--- config.mk ---
export PLATFORM = asap7
export DESIGN_NAME = sap1_ctrl
export DESIGN_NICKNAME = d
export VERILOG_FILES = /design/src/rtl/sap1_ctrl.sv
export SDC_FILE = /design/constraint.sdc
export NUM_CORES = 1
export LEC_CHECK = 0
export BUFFER_PORTS_ARGS = -buffer_cell BUFx2_ASAP7_75t_R
export CAP_MARGIN = 10
export CORE_ASPECT_RATIO = 0.8
export CORE_UTILIZATION = 47
export CORNER = TC
export DETAILED_ROUTE_END_ITERATION = 6
export PLACE_DENSITY = 0.76
export RECOVER_POWER = 100
export SLEW_MARGIN = 25
export SYNTH_ARGS = -nofsm -noshare
export SYNTH_HDL_FRONTEND = slang
export SYNTH_SLANG_ARGS = --single-unit
--- constraint.sdc ---
# times in ps, capacitances in fF
create_clock -name clk -period 230 [get_ports clk]
set_clock_uncertainty 5 [all_clocks]
set_input_delay 23 -clock clk [delete_from_list [all_inputs] [get_ports clk]]
set_output_delay 23 -clock clk [all_outputs]
set_load 2 [all_outputs]
--- src/rtl/sap1_ctrl.sv ---
// sap1_ctrl: SAP-1 controller-sequencer, one-hot T1..T6 ring plus opcode decode into the control word.
// Define SAP1_CTRL_STEP_EN to add a single-step input that gates ring advance and load strobes.
module sap1_ctrl #(
    parameter int T_STATES = 6
) (
    input  logic                clk,
    input  logic                clr_n,
`ifdef SAP1_CTRL_STEP_EN
    input  logic                step,
`endif
    input  logic [3:0]          opcode,
    output logic [T_STATES-1:0] t_state,
    output logic                cp,
    output logic                ep,
    output logic                lm,
    output logic                ce,
    output logic                li,
    output logic                ei,
    output logic                la,
    output logic                ea,
    output logic                su,
    output logic                eu,
    output logic                lb,
    output logic                lo,
    output logic                hlt
);
    typedef enum logic [5:0] {
        T1 = 6'b000001,
        T2 = 6'b000010,
        T3 = 6'b000100,
        T4 = 6'b001000,
        T5 = 6'b010000,
        T6 = 6'b100000
    } ring_t;

    ring_t ring, ring_nx;
    logic  hlt_nx, adv, stop, en, ld, mem, alu, out;

    always_ff @(posedge clk or negedge clr_n) begin
        if (!clr_n) begin
            ring <= T1;
            hlt  <= 1'b0;
        end else begin
            ring <= ring_nx;
            hlt  <= hlt_nx;
        end
    end

    always_comb begin
`ifdef SAP1_CTRL_STEP_EN
        adv = step & ~hlt;
`else
        adv = ~hlt;
`endif
        mem     = opcode == 4'b0000 || opcode == 4'b0001 || opcode == 4'b0010;
        alu     = opcode == 4'b0001 || opcode == 4'b0010;
        out     = opcode == 4'b1110;
        stop    = adv && ring == T4 && opcode == 4'b1111;
        hlt_nx  = hlt | stop;
        ring_nx = adv && !stop ? ring_t'({ring[4:0], ring[5]}) : ring;
        // bus enables survive a stall; loads only fire on an advancing edge
        en      = clr_n & ~hlt;
        ld      = en & adv;
        ep      = en & (ring == T1);
        cp      = ld & (ring == T2);
        lm      = ld & ((ring == T1) | ((ring == T4) & mem));
        ce      = en & ((ring == T3) | ((ring == T5) & mem));
        li      = ld & (ring == T3);
        ei      = en & (ring == T4) & mem;
        ea      = en & (ring == T4) & out;
        lo      = ld & (ring == T4) & out;
        lb      = ld & (ring == T5) & alu;
        la      = ld & (((ring == T5) & (opcode == 4'b0000)) | ((ring == T6) & alu));
        eu      = en & (ring == T6) & alu;
        su      = en & (ring == T6) & (opcode == 4'b0010);
    end

    assign t_state = ring;
endmodule

### Yosys cells after proc, flatten, opt, wreduce, memory -nomap -nowiden

Index checks and enable logic that the tools add are counted.

| storage, ports and cells | value |
|---|---|
| output and inout bits | 19 |
| flip-flop bits (word level) | 7 |
| input bits | 6 |
| word-level logic and storage cells | 47 |

| cells by class | value |
|---|---|
| equal/unequal tests | 10 |
| reductions and logical operators | 8 |
| bitwise operators | 27 |

Operator list:

| cell | number |
|---|---|
| 1-bit bitwise AND | 22 |
| 4-bit equality test (second input constant) | 2 |
| 6-bit by 1-bit equality test with 1-bit output (second input constant) | 1 |
| 6-bit by 2-bit equality test with 1-bit output (second input constant) | 1 |
| 6-bit by 3-bit equality test with 1-bit output (second input constant) | 1 |
| 6-bit by 4-bit equality test with 1-bit output (second input constant) | 1 |
| 6-bit by 5-bit equality test with 1-bit output (second input constant) | 1 |
| 6-bit equality test (second input constant) | 1 |
| 4-bit by 1-bit equality test with 1-bit output (second input constant) | 1 |
| 4-bit by 2-bit equality test with 1-bit output (second input constant) | 1 |
| 4-bit logical NOT | 1 |
| 1-bit OR | 4 |
| 1-bit logical AND | 3 |
| 1-bit logical OR | 3 |
| 1-bit logical NOT | 1 |
| 1-bit NOT | 1 |

### Depth between registers and ports, before layout

| depth | value |
|---|---|
| word-level depth | 6 |
| gate-level depth with buffers | 5 |

### Worst setup path before layout

OpenSTA, ideal clock, no wires.

| timing path | value |
|---|---|
| path type | register to output |
| start point | register ring[2], in the netlist t_state[2] |
| end point | output lo |
| cell stages (with the launch flop) | 6 |
| data arrival time | 222.1 ps |
| data required time | 202.0 ps |
| slack | -20.1 ps |
| path buffers | 2 |
| path through | DFFASRHQNx1 -> BUFx6f -> AND4x1 -> AND5x1 -> AND5x2 -> BUFx2 |

| between the ends | value |
|---|---|
| word-level cells in the longest chain between the ends | 3 |

Ends and longest elaborated chain:

| element | RTL line | text |
|---|---|---|
| start, declared | 36 | `ring_t ring, ring_nx;` |
| start signal, assigned | 44 | `ring <= ring_nx;` |
| 6-bit by 4-bit equality test with 1-bit output | 71 | `lo = ld & (ring == T4) & out;` |
| 1-bit bitwise AND (2 in a row) | 71 |  |
| end, declared | 24 | `output logic lo,` |

No other way between the ends.

### Worst setup path in the final report

| timing path | value |
|---|---|
| start point | register ring[3], in the netlist t_state[3] |
| end point | output la |

| between the ends | value |
|---|---|
| word-level cells in the longest chain between the ends | 4 |
| elaborated cells between the ends (all ways) | 6 |
| classes of those cells | 2 x eq/ne; 4 x bitwise |

Ends and longest elaborated chain:

| element | RTL line | text |
|---|---|---|
| 6-bit by 5-bit equality test with 1-bit output / 6-bit equality test (equally long branches) | 73 | `la = ld & (((ring == T5) & (opcode == 4'b0000)) \| ((ring == T6) & alu));` |
| 1-bit bitwise AND | 73 |  |
| 1-bit OR (*) | 73 |  |
| 1-bit bitwise AND (*) | 73 |  |
| end, declared | 19 | `output logic la,` |

Mark *: on every way between the ends. The rest lies on a longest branch, timed or not.

==> results_dict.tcl <==
set metrics [dict create \
    remaining_drc_errors 0 \
    synth_ff_type "DFFASRHQNx1" \
    regToRegSetupSlack_ps -16 \
    routed-via-count 1121 \
    first_global_vias 1011 \
    m3WireLength_um 149 \
    totalNegativeSetupSlack_ps -365 \
    yosys_register_bits 7 \
    placement_rows 16 \
    tritoncts.num_buffers 3 \
    wl_um 296 \
    cts_num_sinks 7 \
    yosys.area.top_type "DFFASRHQNx1" \
    die_width_um 7.51 \
    power_density_mw_per_mm2 3960 \
    yosys.cell_count.top_type "AND5x1" \
    initial_core_util_pct 48.4 \
    synthesized_cell_area_um2 11.4 \
    max_cap_violations 0 \
    ioPinCount 25 \
    fmaxAchievable_mhz 3690 \
    fin_ws_ps -40.7 \
    ys_top_cells_by_count "AND5x1 (10), AND2x2 (9), AND4x1 (8), INVx1 (8)" \
    synth.distinct_cells 25 \
    endpoint_kind "output port" \
    hp-class "input port to asynchronous set/reset pin" \
    drive_gt1_share_pct 57.5 \
    grt_start_max_net_pins 14 \
    ctsHtreeMaxLevel 1 \
    antennaDiodeCount 0 \
    track_usage_pct 7.39 \
    wl_per_cell_um 1.78 \
    place_congestion 0.467 \
    layout_worst_path_cycle_share_pct 118 \
    timing.critical_path.buf_inv 1 \
    cp.required_ps 202 \
    syn-instance-count 87 \
    m4RoutedLength_um 32 \
    netlist_top_cells_area "DFFASRHQNx1 (23%), AND5x1 (10%), AND5x2 (7.7%)" \
    postCtsHoldBufs 0 \
    post_synth_arst_share_pct 100 \
    report.final.hold_viol_count 0 \
    cts.path.max_buffers 2 \
    tritoncts_clock_tree "done" \
    timing.critical_path.cells "AND4x2, AND5x2, OA31x2, BUFx3" \
    crit-reg2reg-launch "t_state[2]$_DFFE_PN0P_" \
    fin_worst_hold_slack_ps 5.28 \
    outcome "complete, but fails checks" \
    max_stage_delay_ps 68 \
    finalCriticalPeriod_ps 271 \
    placeableCoreArea_um2 23.6 \
    r2r-end "t_state[3]$_DFFE_PN0P_" \
    post_drt_via_cell_ratio 6.75 \
    fp.dieArea_um2 48.1 \
    maxSlewHeadroom_pct 86.1 \
    failing_checks "negative setup slack" \
    chipHeight_um 6.41 \
    grt_remaining_overflow 0 \
    grt_pass1_wl_um 458 \
    worstMarginPinSlew_ps 44.5 \
    port_buffers 24 \
    worstSetupPathType "flip-flop to output port" \
    final_max_slew_viol_count 0 \
    m2_length_um 103 \
    detailedPlacementHpwl_um 207 \
    synth_largest_type_area_fraction_pct 23.3 \
    setup_violations 18 \
    route.antenna.remaining_nets 0 \
    critical_path_peak_fanout 4 \
    crit_slowest_cell "DFFASRHQNx1" \
    worstPathArrival_ps 243 \
    power_leakage_uw 0.0202 \
    design.final.nets 141 \
    peakVddDrop_mv 2.60 \
    worst-r2r-cell-count 5 \
    avgSynthCellArea_um2 0.131 \
    clk_transition_reported_paths_ps 14 \
    drt_first_pass_iters 2 \
    timing.critical_path.max_delay_family "simple AND/OR/NAND/NOR gates" \
    first_iter_violations 8 \
    cts_root_buffer "BUFx2" \
    worstSetupStartpointType "flip-flop" \
    ys.warnings.count 1 \
    areaGrowthSynthToFinish_pct 52.4 \
    post_synthesis_sequential_area_ratio_pct 23.3 \
    clk-insertion-delay-late_ps 37 \
    grt_setup_unrepaired "yes" \
]
routing by layer:
layer | part of all wire [%] | vias up | GRT usage (%)
M1 | - | 422 | -
M6 | 0 | 0 | 0
M5 | 3.4 | 0 | 3.11
M7 | 0 | - | 0
M4 | 11 | 12 | 2.46
M2 | 35 | 602 | 15.0
M3 | 50 | 85 | 15.3
cell families after synthesis:
family / Yosys count / share of synthesized area [%]
AND/OR/NAND/NOR: 45 / 44.0
buffers and inverters: 18 / 12.0
AO/OA/AOI/OAI: 15 / 18.9
flip-flops: 7 / 23.3
XOR/XNOR: 1 / 1.41
other: 1 / 0.384
power breakdown:
part | switching (µW) | internal, µW
sequential | 0 | 28.3
combinational | 7.18 | 3.64
clock | 12.2 | 17.4
cell type report:
class	instances	area [µm²]
tap	32	0.933
tie	7	0.306
multi-input combinational	61	7.95
clock buffer	4	0.292
inverter	9	0.481
timing repair buffer	46	4.77
sequential	7	2.65
fill	117	6.18
repair_timing:
action | in CTS | in global routing
pin swaps | 17 | 13
gates cloned | 0 | 0
setup endpoints to repair | 14 | 20
gates resized for setup | 32 | 16
setup buffers | 9 | 3
sequential cells by signal, summed over array words and instances, names as in the netlist:
name,flops
t_state,6
hlt,1
worst max path at each step:
stage | start | end | slack, ps | cells after the start
floorplan | t_state[1]$_DFFE_PN0P_ | lo | -11 | 5
CTS | t_state[0]$_DFFE_PN1P_ | lb | -38 | 5
detailed placement | t_state[4]$_DFFE_PN0P_ | t_state[3]$_DFFE_PN0P_ | -7 | 4
finish | t_state[3]$_DFFE_PN0P_ | la | -41 | 4
global placement | t_state[0]$_DFFE_PN1P_ | la | -3 | 4
global route | t_state[3]$_DFFE_PN0P_ | la | -48 | 4
through the flow:
step           setup slack [ps]  instance area [µm²]  cells  util (%)  power (µW)
2_1_floorplan             -11.1                 11.7     93         -        35.7
3_3_place_gp              -3.34                 14.5    153      61.6        39.2
3_5_place_dp              -6.80                 14.5    153      61.6        39.2
4_1_cts                   -38.4                 16.8    166      71.3        68.6
5_1_grt                   -47.9                 17.4    166      73.8        71.2
6_report                  -40.7                 17.4    166      73.8        68.8
cell usage in the layout (no fill, tap or decap), types with 3 or more instances in the layout:
cell type and count:
AND2x2 9, AND3x1 7, AND4x1 6, AND4x2 3, AND5x1 7, AND5x2 6
AO21x1 3, AO22x1 4, AOI211x1 4, BUFx2 19, BUFx3 16, BUFx6f 13
DFFASRHQNx1 7, INVx1 5, NAND2x1 4, TIEHIx1 7
No activity file was read; power rests on OpenSTA's default activity.
